**src/rtl/regfile_loader.sv**
```systemverilog
`default_nettype none
// ============================================================================
//  Module   : regfile_loader
//  Purpose  : Front-end controller for a DEPTH x WIDTH register file and its
//             min/sum scan engine. It takes one frame of DEPTH bytes from a
//             valid/ready stream and writes it to addresses 0..DEPTH-1. It
//             then pulses go to the engine and waits for a rising edge on
//             done. The engine's min/sum results are captured and offered on
//             a result valid/ready port.
//  Revision : 1.0  initial release
// ----------------------------------------------------------------------------
//  Ports
//    clk_i        in   1       clock, rising edge active
//    rst_ni       in   1       asynchronous reset, active low
//    in_valid_i   in   1       input byte valid
//    in_data_i    in   WIDTH   input byte
//    in_ready_o   out  1       byte can be accepted this cycle
//    w_en_o       out  1       register-file write enable (registered)
//    w_addr_o     out  ADDR_W  register-file write address
//    w_data_o     out  WIDTH   register-file write data
//    go_o         out  1       single-cycle start pulse to scan engine
//    done_i       in   1       engine finished (level, rising edge used)
//    min_in_i     in   RES_W   engine minimum, valid while done_i high
//    sum_in_i     in   RES_W   engine sum, valid while done_i high
//    res_valid_o  out  1       captured result available
//    res_ready_i  in   1       consumer takes the result
//    res_min_o    out  RES_W   captured minimum
//    res_sum_o    out  RES_W   captured sum
//    busy_o       out  1       low only when idle in LOAD with count 0
// ============================================================================
module regfile_loader #(
  parameter int DEPTH  = 16,
  parameter int WIDTH  = 8,
  parameter int ADDR_W = 4,
  parameter int RES_W  = 9
) (
  input  logic              clk_i,
  input  logic              rst_ni,
  input  logic              in_valid_i,
  input  logic [WIDTH-1:0]  in_data_i,
  output logic              in_ready_o,
  output logic              w_en_o,
  output logic [ADDR_W-1:0] w_addr_o,
  output logic [WIDTH-1:0]  w_data_o,
  output logic              go_o,
  input  logic              done_i,
  input  logic [RES_W-1:0]  min_in_i,
  input  logic [RES_W-1:0]  sum_in_i,
  output logic              res_valid_o,
  input  logic              res_ready_i,
  output logic [RES_W-1:0]  res_min_o,
  output logic [RES_W-1:0]  res_sum_o,
  output logic              busy_o
);

  typedef enum logic [2:0] {
    S_LOAD   = 3'd0,
    S_FLUSH  = 3'd1,
    S_START  = 3'd2,
    S_WAIT   = 3'd3,
    S_RESULT = 3'd4
  } state_t;

  localparam logic [ADDR_W-1:0] LAST_IDX = ADDR_W'(DEPTH - 1);

  state_t             state_q, state_d;
  logic [ADDR_W-1:0]  count_q, count_d;
  logic               done_q;
  logic               arm_q;
  logic               w_en_q, w_en_d;
  logic [ADDR_W-1:0]  w_addr_q, w_addr_d;
  logic [WIDTH-1:0]   w_data_q, w_data_d;
  logic [RES_W-1:0]   res_min_q, res_min_d;
  logic [RES_W-1:0]   res_sum_q, res_sum_d;
  logic               accept;
  logic               done_rise;

  // arm_q keeps in_ready low while reset is asserted and releases it on the
  // first clock edge after reset deasserts, so the reset net never feeds
  // synchronous logic directly.
  assign in_ready_o = (state_q == S_LOAD) && arm_q;
  assign accept     = in_valid_i && in_ready_o;

  // Only a fresh rising edge counts; a done level left high by the previous
  // frame is filtered out because done_q is already high.
  assign done_rise  = done_i && !done_q;

  // --------------------------------------------------------------------------
  // State and datapath registers
  // --------------------------------------------------------------------------
  always_ff @(posedge clk_i or negedge rst_ni) begin
    if (!rst_ni) begin
      state_q   <= S_LOAD;
      count_q   <= '0;
      done_q    <= 1'b0;
      arm_q     <= 1'b0;
      w_en_q    <= 1'b0;
      w_addr_q  <= '0;
      w_data_q  <= '0;
      res_min_q <= '0;
      res_sum_q <= '0;
    end else begin
      state_q   <= state_d;
      count_q   <= count_d;
      done_q    <= done_i;
      arm_q     <= 1'b1;
      w_en_q    <= w_en_d;
      w_addr_q  <= w_addr_d;
      w_data_q  <= w_data_d;
      res_min_q <= res_min_d;
      res_sum_q <= res_sum_d;
    end
  end

  // --------------------------------------------------------------------------
  // Next-state and datapath logic
  // --------------------------------------------------------------------------
  always_comb begin
    state_d   = state_q;
    count_d   = count_q;
    w_en_d    = 1'b0;
    w_addr_d  = w_addr_q;
    w_data_d  = w_data_q;
    res_min_d = res_min_q;
    res_sum_d = res_sum_q;

    case (state_q)
      S_LOAD: begin
        if (accept) begin
          // Accepted byte goes into the write stage; it shows on the bus
          // in the following cycle.
          w_en_d   = 1'b1;
          w_addr_d = count_q;
          w_data_d = in_data_i;
          // count wraps to 0 naturally after the last entry.
          count_d  = count_q + ADDR_W'(1);
          if (count_q == LAST_IDX) begin
            state_d = S_FLUSH;
          end
        end
      end

      // Last write is on the bus during FLUSH; go follows in START so the
      // engine never sees go alongside a pending write.
      S_FLUSH: state_d = S_START;

      S_START: state_d = S_WAIT;

      S_WAIT: begin
        if (done_rise) begin
          res_min_d = min_in_i;
          res_sum_d = sum_in_i;
          state_d   = S_RESULT;
        end
      end

      S_RESULT: begin
        if (res_ready_i) begin
          state_d = S_LOAD;
        end
      end

      default: state_d = S_LOAD;
    endcase
  end

  // --------------------------------------------------------------------------
  // Outputs
  // --------------------------------------------------------------------------
  assign w_en_o      = w_en_q;
  assign w_addr_o    = w_addr_q;
  assign w_data_o    = w_data_q;
  assign go_o        = (state_q == S_START);
  assign res_valid_o = (state_q == S_RESULT);
  assign res_min_o   = res_min_q;
  assign res_sum_o   = res_sum_q;
  assign busy_o      = !((state_q == S_LOAD) && (count_q == '0));

endmodule
`default_nettype wire

```
**config.mk**
```make
export PLATFORM = ihp-sg13g2
export DESIGN_NAME = regfile_loader
export DESIGN_NICKNAME = d
export VERILOG_FILES = /design/src/rtl/regfile_loader.sv
export SDC_FILE = /design/constraint.sdc
export NUM_CORES = 1
export LEC_CHECK = 0
export BUFFER_PORTS_ARGS = -buffer_cell sg13g2_buf_2
export CORE_MARGIN = 20
export CORE_UTILIZATION = 45
export DETAILED_ROUTE_END_ITERATION = 7
export MAX_ROUTING_LAYER = Metal4
export PLACE_DENSITY = 0.79
export SLEW_MARGIN = 20
export SYNTH_ARGS = -nofsm -noshare
export SYNTH_HDL_FRONTEND = slang
export SYNTH_SLANG_ARGS = --single-unit
export TNS_END_PERCENT = 5
```
**constraint.sdc**
```tcl
create_clock -name clk_i -period 1.2 [get_ports clk_i]
set_input_delay 0.24 -clock clk_i [delete_from_list [all_inputs] [get_ports clk_i]]
set_output_delay 0.24 -clock clk_i [all_outputs]
set_load 0.05 [all_outputs]
```
After elaboration in Yosys (flattened, before gate mapping)
Cells that the tools add are included.
Operators by class
  add/sub/neg operators: 1
  multiply operators: 0
  divide/modulo/power cells: 0
  magnitude comparators: 0
  equality and inequality tests: 9
  shift-type cells: 0
  mux-type cells: 7
  bitwise logic cells: 0
  reductions and logical operators: 11
Operators by type and width (count)
  $pmux 3 s5: 1
  $mux 3: 4
  $eq 3x2->1 const B: 2
  $add 4x1->4 const B: 1
  $eq 4x4->1 const B: 1
  $logic_and 1x1->1: 4
  $logic_not 4->1: 1
  $ne 2x1->1 const B: 2
  $ne 2x2->1 const B: 2
  $reduce_and 2->1: 2
  $reduce_and 4->1: 1
  $eq 3x1->1 const B: 1
  $eq 3x3->1 const B: 1
  $logic_not 3->1: 1
  $logic_not 1->1: 2
  $mux 1: 2
Storage, ports and cells
  bits in registers: 40
  latch bits: 0
  RAM bits: 0
  ROM bits: 0
  output and inout port bits: 35
  logic and storage cells: 37
  memories kept: 0

Depth between registers and ports, before layout
Gate-level depths: netlist of the first run.
  depth in word-level cells: 5
  depth in mapped cells: 5

Worst setup path after synthesis of the first run
OpenSTA, ideal clock, no wires.
  kind: reg-to-reg
  start: register state_q[2]
  end: register state_q[2]
  library setup time: 0.121 ns
  data arrival time: 1.004 ns
  setup slack: 0.075 ns
  stages on the path, launching flop included: 4
  buffers on the path: 0
  clock period less this slack: 1.125 ns
  cell sequence: dfrbpq_1 -> inv_1 -> nor3_1 -> a21o_1
Between the ends
  elaborated cells between the ends (all ways): 13
  classes of those cells: eq/ne (8); mux (1); reduce/logical (4)
RTL lines
  from (decl): RTL line 66  | state_t state_q, state_d;
  from (signal assigned): RTL line 103  | state_q <= state_d;
  $eq 3x3->1 (*)
  named net res_valid_o: RTL line 49  | output logic res_valid_o,
  $ne 2x1->1 (no source line)
  $reduce_and 4->1 (no source line)
Mark *: on every way through the listed nets, which the timed path passes. The rest lies on a longest branch.
A chain may end at the register's enable or synchronous reset.

Worst setup path in the final report of the first run
  start: register state_q[2]
  end: output port in_ready_o
Between the ends
  cells in the longest elaborated chain, start to end: 2
Ends and longest elaborated chain
  $logic_not 3->1: RTL line 81  | assign in_ready_o = (state_q == S_LOAD) && arm_q;
  $logic_and 1x1->1: RTL line 81
  to (decl): RTL line 41  | output logic in_ready_o,
Every way passes these cells.

==> results of run 1 <==
==> layer usage <==
metal,wire length (µm),track usage,vias to the layer above
Metal1,-,-,560
Metal2,3320,0.150,442
Metal4,15,0,0
Metal5,0,-,-
Metal3,2060,0.0731,2
==> critical path: stages (launching register included) <==
cell and delay, ns:
dfrbpq_1 0.22, nor3_2 0.18, and2_1 0.14, buf_2 0.15
==> cells in the final DEF (no fill, tap or decap), types with 2 or more instances in the layout <==
cell / n
nand2b_1: 2
nand4_1: 2
buf_4: 10
mux2_2: 4
nand2_1: 3
buf_2: 67
xnor2_1: 4
nor2_1: 2
a21oi_1: 2
inv_1: 4
dfrbpq_1: 40
buf_1: 13
mux2_1: 26
nand3_1: 2
==> timing repair <==
| action | 4_1_cts | 5_1_grt |
|---|---|---|
| hold buffers | 0 | 0 |
| setup endpoints to repair | 0 | 1 |
| setup buffers | 0 | 4 |
| resized for setup | 0 | 0 |
==> cell families after synthesis <==
kind of cell | count (synthesis) | synth area share
AO/OA/AOI/OAI | 3 | 0.0107
XOR/XNOR | 4 | 0.0201
buffers and inverters | 8 | 0.0414
flip-flops | 40 | 0.677
multiplexers | 30 | 0.191
other | 1 | 0.00251
AND/OR/NAND/NOR | 17 | 0.0577
==> final cells by class <==
| cell class | instances | area [µm²] | area share |
|---|---|---|---|
| tie | 1 | 7.26 | 0.00199 |
| clock buffer | 9 | 131 | 0.0359 |
| multi-input combinational | 54 | 807 | 0.222 |
| inverter | 4 | 21.8 | 0.00598 |
| sequential | 40 | 1960 | 0.538 |
| timing repair buffer | 81 | 717 | 0.197 |
==> final timing paths <==
| kind | slack [ns] | to |
|---|---|---|
| max | 0.06 | in_ready_o |
| min | 0.11 | done_q$_DFF_PN0_ |
| max reg2reg | 0.08 | w_data_o[1]$_DFFE_PN0P_ |
| min reg2reg | 0.31 | count_q[1]$_DFFE_PN0P_ |
| max in group asynchronous | 0.66 | arm_q$_DFF_PN0_ |
| min in group asynchronous | 0.24 | w_data_o[3]$_DFFE_PN0P_ |
==> flip-flops by register name (all words and copies together) (netlist names), 3 cells and up <==
register   count
count_q        4
res_min_o      9
res_sum_o      9
state_q        3
w_addr_o       4
w_data_o       8
==> report_power, final <==
| part | internal [W] | total, W | switching, W |
|---|---|---|---|
| sequential | 0.00260 | 0.00283 | 0.000227 |
| combinational | 0.000677 | 0.00188 | 0.00120 |
| clock | 0.000274 | 0.000545 | 0.000271 |
| total | 0.00355 | 0.00525 | 0.00170 |
==> stage by stage <==
stage               cell area (µm²)  worst slack (ns)
global route                   3640          -0.00770
floorplan                      2890            0.0748
global placement               3480             0.132
detailed placement             3480            0.0988
finish                         3640            0.0586
CTS                            3610            0.0262
==> impl_metrics.yaml, run 1 <==
setup_path:
  rr_startpoint: "state_q[2]$_DFFE_PN0P_"
  cp_max_fo: 6
  critPathKind: "flip-flop to output pin"
  rr_worst_depth: 5
  end_kind: "output pin"
  crit_start: "state_q[2]$_DFFE_PN0P_"
  critPathLaunchType: "flip-flop"
  required_ns: 0.96
  worstPathArrival_ns: 0.90
synthesis:
  syn-mean-instance-area_um2: 28.1
  synth.top_cell.area_share: 0.677
  synthTopCellsByCount: "40 x dfrbpq_1, 26 x mux2_1, 4 x inv_1, 4 x mux2_2, 4 x xnor2_1"
  yosys.area.top_type: "dfrbpq_1"
  netlist_area_mm2: 0.00289
  yosysMostFrequentCell: "dfrbpq_1"
  synthFlopType: "dfrbpq_1"
  ys_ff_latch: 40
  ys_types: 22
  syn-num-nets: 134
  ys_warn_count: 1
  ys_top_cells_by_area: "dfrbpq_1 68%, mux2_1 16%, mux2_2 2.8%"
  yosysSeqAreaShare: 0.677
  netlist_instances: 103
sta:
  min_period_ns: 1.14
  tightest_slew_ns: 0.221
  fmax_mhz: 876
  finClkSkew_ns: 0.00430
  fin_tns_setup_ns: 0
  setup_viol: 0
  hold_viol: 0
  hold_slack_ns: 0.114
  drv_fanout: 0
  slew_violations: 0
  slew_headroom: 0.912
  fin_crit_sh: 0.951
worst_hold_path:
  hold_start: "done_i"
  holdPathStages: 1
  hold_class: "input pin to flip-flop"
die:
  start_util: 0.480
  die_width_um: 120
  taps: 0
  ioPinCount: 66
  core_area_mm2: 0.00602
  die_area_mm2: 0.0144
  num_rows: 20
  die_height_um: 120
pwr:
  power_w: 0.00525
  ir_drop_v: 0.00950
  cellLeakagePower_nw: 173
  p_per_area_mw_per_mm2: 1440
cts:
  cts_buffer_depth: 2
  clock_sinks: 40
  clock_latency_ns: 0.22
  h-tree-depth: 3
  cts.clk_slew.worst_paths_ns: 0.04
  cts_tree: "done"
  cts_root_buf: "buf_4"
  cts_buffers: 9
job:
  cap_viol_max_count: 0
status:
  status: "finished, final reports clean"
global_routing:
  grt_util_all_layers: 0.0742
  grt-ovfl-total: 0
  grt_antenna_before_repair: 0
  grt_pass1_vias: 1130
  grt_max_degree: 9
  grt_pass1_wl_mm: 8.01
cells_and_area:
  drive_gt1_frac: 0.434
  fin_cells: 189
  nNetsFinal: 222
  n_fill_cell: 301
  fin_util: 0.605
  diodes: 0
  syn_to_final_growth_pct: 25.9
route:
  vias_per_cell: 5.31
  drc: 0
  antenna_left: 0
  drt_wl_total_mm: 5.40
  post_drt_wl_per_cell_um: 28.6
  dr.first_iter.drc_count: 38
  num_vias: 1004
  dr.pass1.iters: 3
placement:
  dp_cells: 176
  hpwl_mm: 4.42
  portBuffers: 65
  gp_congestion: 0.640
Power figures use the tool's default switching activity.
==> run 2: changes to the inputs <==
BUFFER_PORTS_ARGS = default   (was -buffer_cell sg13g2_buf_2)
DONT_BUFFER_PORTS = 1   (was default)
PLACE_DENSITY = 0.67   (was 0.79)
==> run 2 against run 1 <==
Fmax rose by 2.7%. Total power fell by 7.9%. Sequential power rose by 30%. Cell area fell by 18%. Highest routed layer unchanged. Wire length fell by 13%.
==> impl_metrics.yaml, run 2 (same netlist as run 1, synthesis figures left out) <==
status:
  status: "finished, final reports clean"
sta:
  fmax_mhz: 900
  slew_headroom: 0.901
  finClkSkew_ns: 0.00259
  hold_slack_ns: 0.0464
  setup_viol: 0
  drv_fanout: 0
  hold_viol: 0
  fin_crit_sh: 0.926
  fin_tns_setup_ns: 0
  tightest_slew_ns: 0.249
  grt_setup_unrepaired: "no"
  min_period_ns: 1.11
  slew_violations: 0
cts:
  clock_sinks: 40
  cts_root_buf: "buf_4"
  cts.clk_slew.worst_paths_ns: 0.04
  cts_tree: "done"
  cts_buffers: 9
  clock_latency_ns: 0.22
  cts_buffer_depth: 2
  h-tree-depth: 3
job:
  cap_viol_max_count: 0
die:
  taps: 0
  die_height_um: 120
  num_rows: 20
  ioPinCount: 66
  die_width_um: 120
  die_area_mm2: 0.0144
  start_util: 0.480
  core_area_mm2: 0.00602
worst_hold_path:
  holdPathStages: 0
  hold_class: "input pin to flip-flop"
  worstHoldEndpoint: "done_q$_DFF_PN0_"
  hold_start: "done_i"
pwr:
  ir_drop_v: 0.00648
  power_w: 0.00483
  p_per_area_mw_per_mm2: 1610
  cellLeakagePower_nw: 206
setup_path:
  crit_start: "state_q[1]$_DFFE_PN0P_"
  end_kind: "output pin"
  worstPathArrival_ns: 0.87
  rrSetupSlack_ns: 0.10
  cp_max_fo: 6
  rr_endpoint: "res_sum_o[3]$_DFFE_PN0P_"
  critPathLaunchType: "flip-flop"
  required_ns: 0.96
  rr_worst_depth: 4
  rr_startpoint: "state_q[0]$_DFFE_PN0P_"
  critPathKind: "flip-flop to output pin"
route:
  drc: 0
  drt_wl_total_mm: 4.68
  num_vias: 777
  vias_per_cell: 6.64
  antenna_left: 0
  post_drt_wl_per_cell_um: 40.0
  dr.pass1.iters: 4
  dr.first_iter.drc_count: 44
placement:
  placed_area_mm2: 0.00286
  portBuffers: 0
  gp_congestion: 0.626
  hpwl_mm: 3.70
cells_and_area:
  fin_area_mm2: 0.00300
  multi_input_area_um2: 809
  diodes: 0
  final_cell_mix: "40 x dfrbpq_1, 26 x mux2_1, 9 x buf_4"
  regArea_mm2: 0.00196
  syn_to_final_growth_pct: 3.64
  n_fill_cell: 330
  nNetsFinal: 150
  final_common_cell: "dfrbpq_1"
  drive_gt1_frac: 0.154
global_routing:
  grtUsagemetal3: 0.0736
  grt_max_degree: 41
  busiest_layer: "Metal2"
  grt_util_all_layers: 0.0668
  use_metal2: 0.124
  grt_pass1_wl_mm: 6.91
  use_metal4: 0
  grt_antenna_before_repair: 0
  grt_pass1_vias: 872
  grt-ovfl-total: 0
==> run 2: changes by cell type in the layout (fill, tap and decap cells not counted), sizes merged <==
cell  change
buf      -72
==> run 2: report_power, final <==
group          switching, W  total, W  internal (W)
Combinational      0.000224  0.000595      0.000372
Clock              0.000272  0.000546      0.000274
Sequential          0.00109   0.00369       0.00261
==> run 2: worst max-delay path by stage <==
stage                          endpoint  slack, ns  cells after the start
2_1_floorplan    state_q[2]$_DFFE_PN0P_       0.07                      3
3_3_place_gp   res_min_o[1]$_DFFE_PN0P_       0.17                      4
3_5_place_dp   res_sum_o[5]$_DFFE_PN0P_       0.10                      4
4_1_cts                      in_ready_o       0.02                      2
5_1_grt                      in_ready_o       0.01                      2
6_report                     in_ready_o       0.09                      2
==> run 2: stage by stage <==
stage | worst slack [ns] | cells | utilization
after CTS | 0.0230 | 117 | 0.497
final | 0.0889 | 117 | 0.498
after global routing | 0.0104 | 117 | 0.498
after floorplan | 0.0748 | 103 | -
after global placement | 0.166 | 108 | 0.475
after detailed placement | 0.103 | 108 | 0.475
==> run 2: worst max-delay path, cell delays in order (launching register included) <==
cell and delay (ns):
dfrbpq_1 0.22, nor3_2 0.19, and2_2 0.24
==> run 2: layout make-up <==
class	count	share of cell area
timing repair buffer	9	0.0236
clock buffer	9	0.0436
inverter	4	0.00726
sequential	40	0.653
tie	1	0.00242
multi-input combinational	54	0.270
==> run 2: layer usage <==
layer | vias up | wire (µm)
Metal1 | 416 | -
Metal2 | 355 | 2480
Metal3 | 6 | 2150
Metal4 | 0 | 51
Metal5 | - | 0
==> run 2: timing repair <==
item,in CTS,in global routing
endpoints found under the setup margin,0,4
hold buffers,0,0
setup buffers,0,0
gates resized for setup,0,4
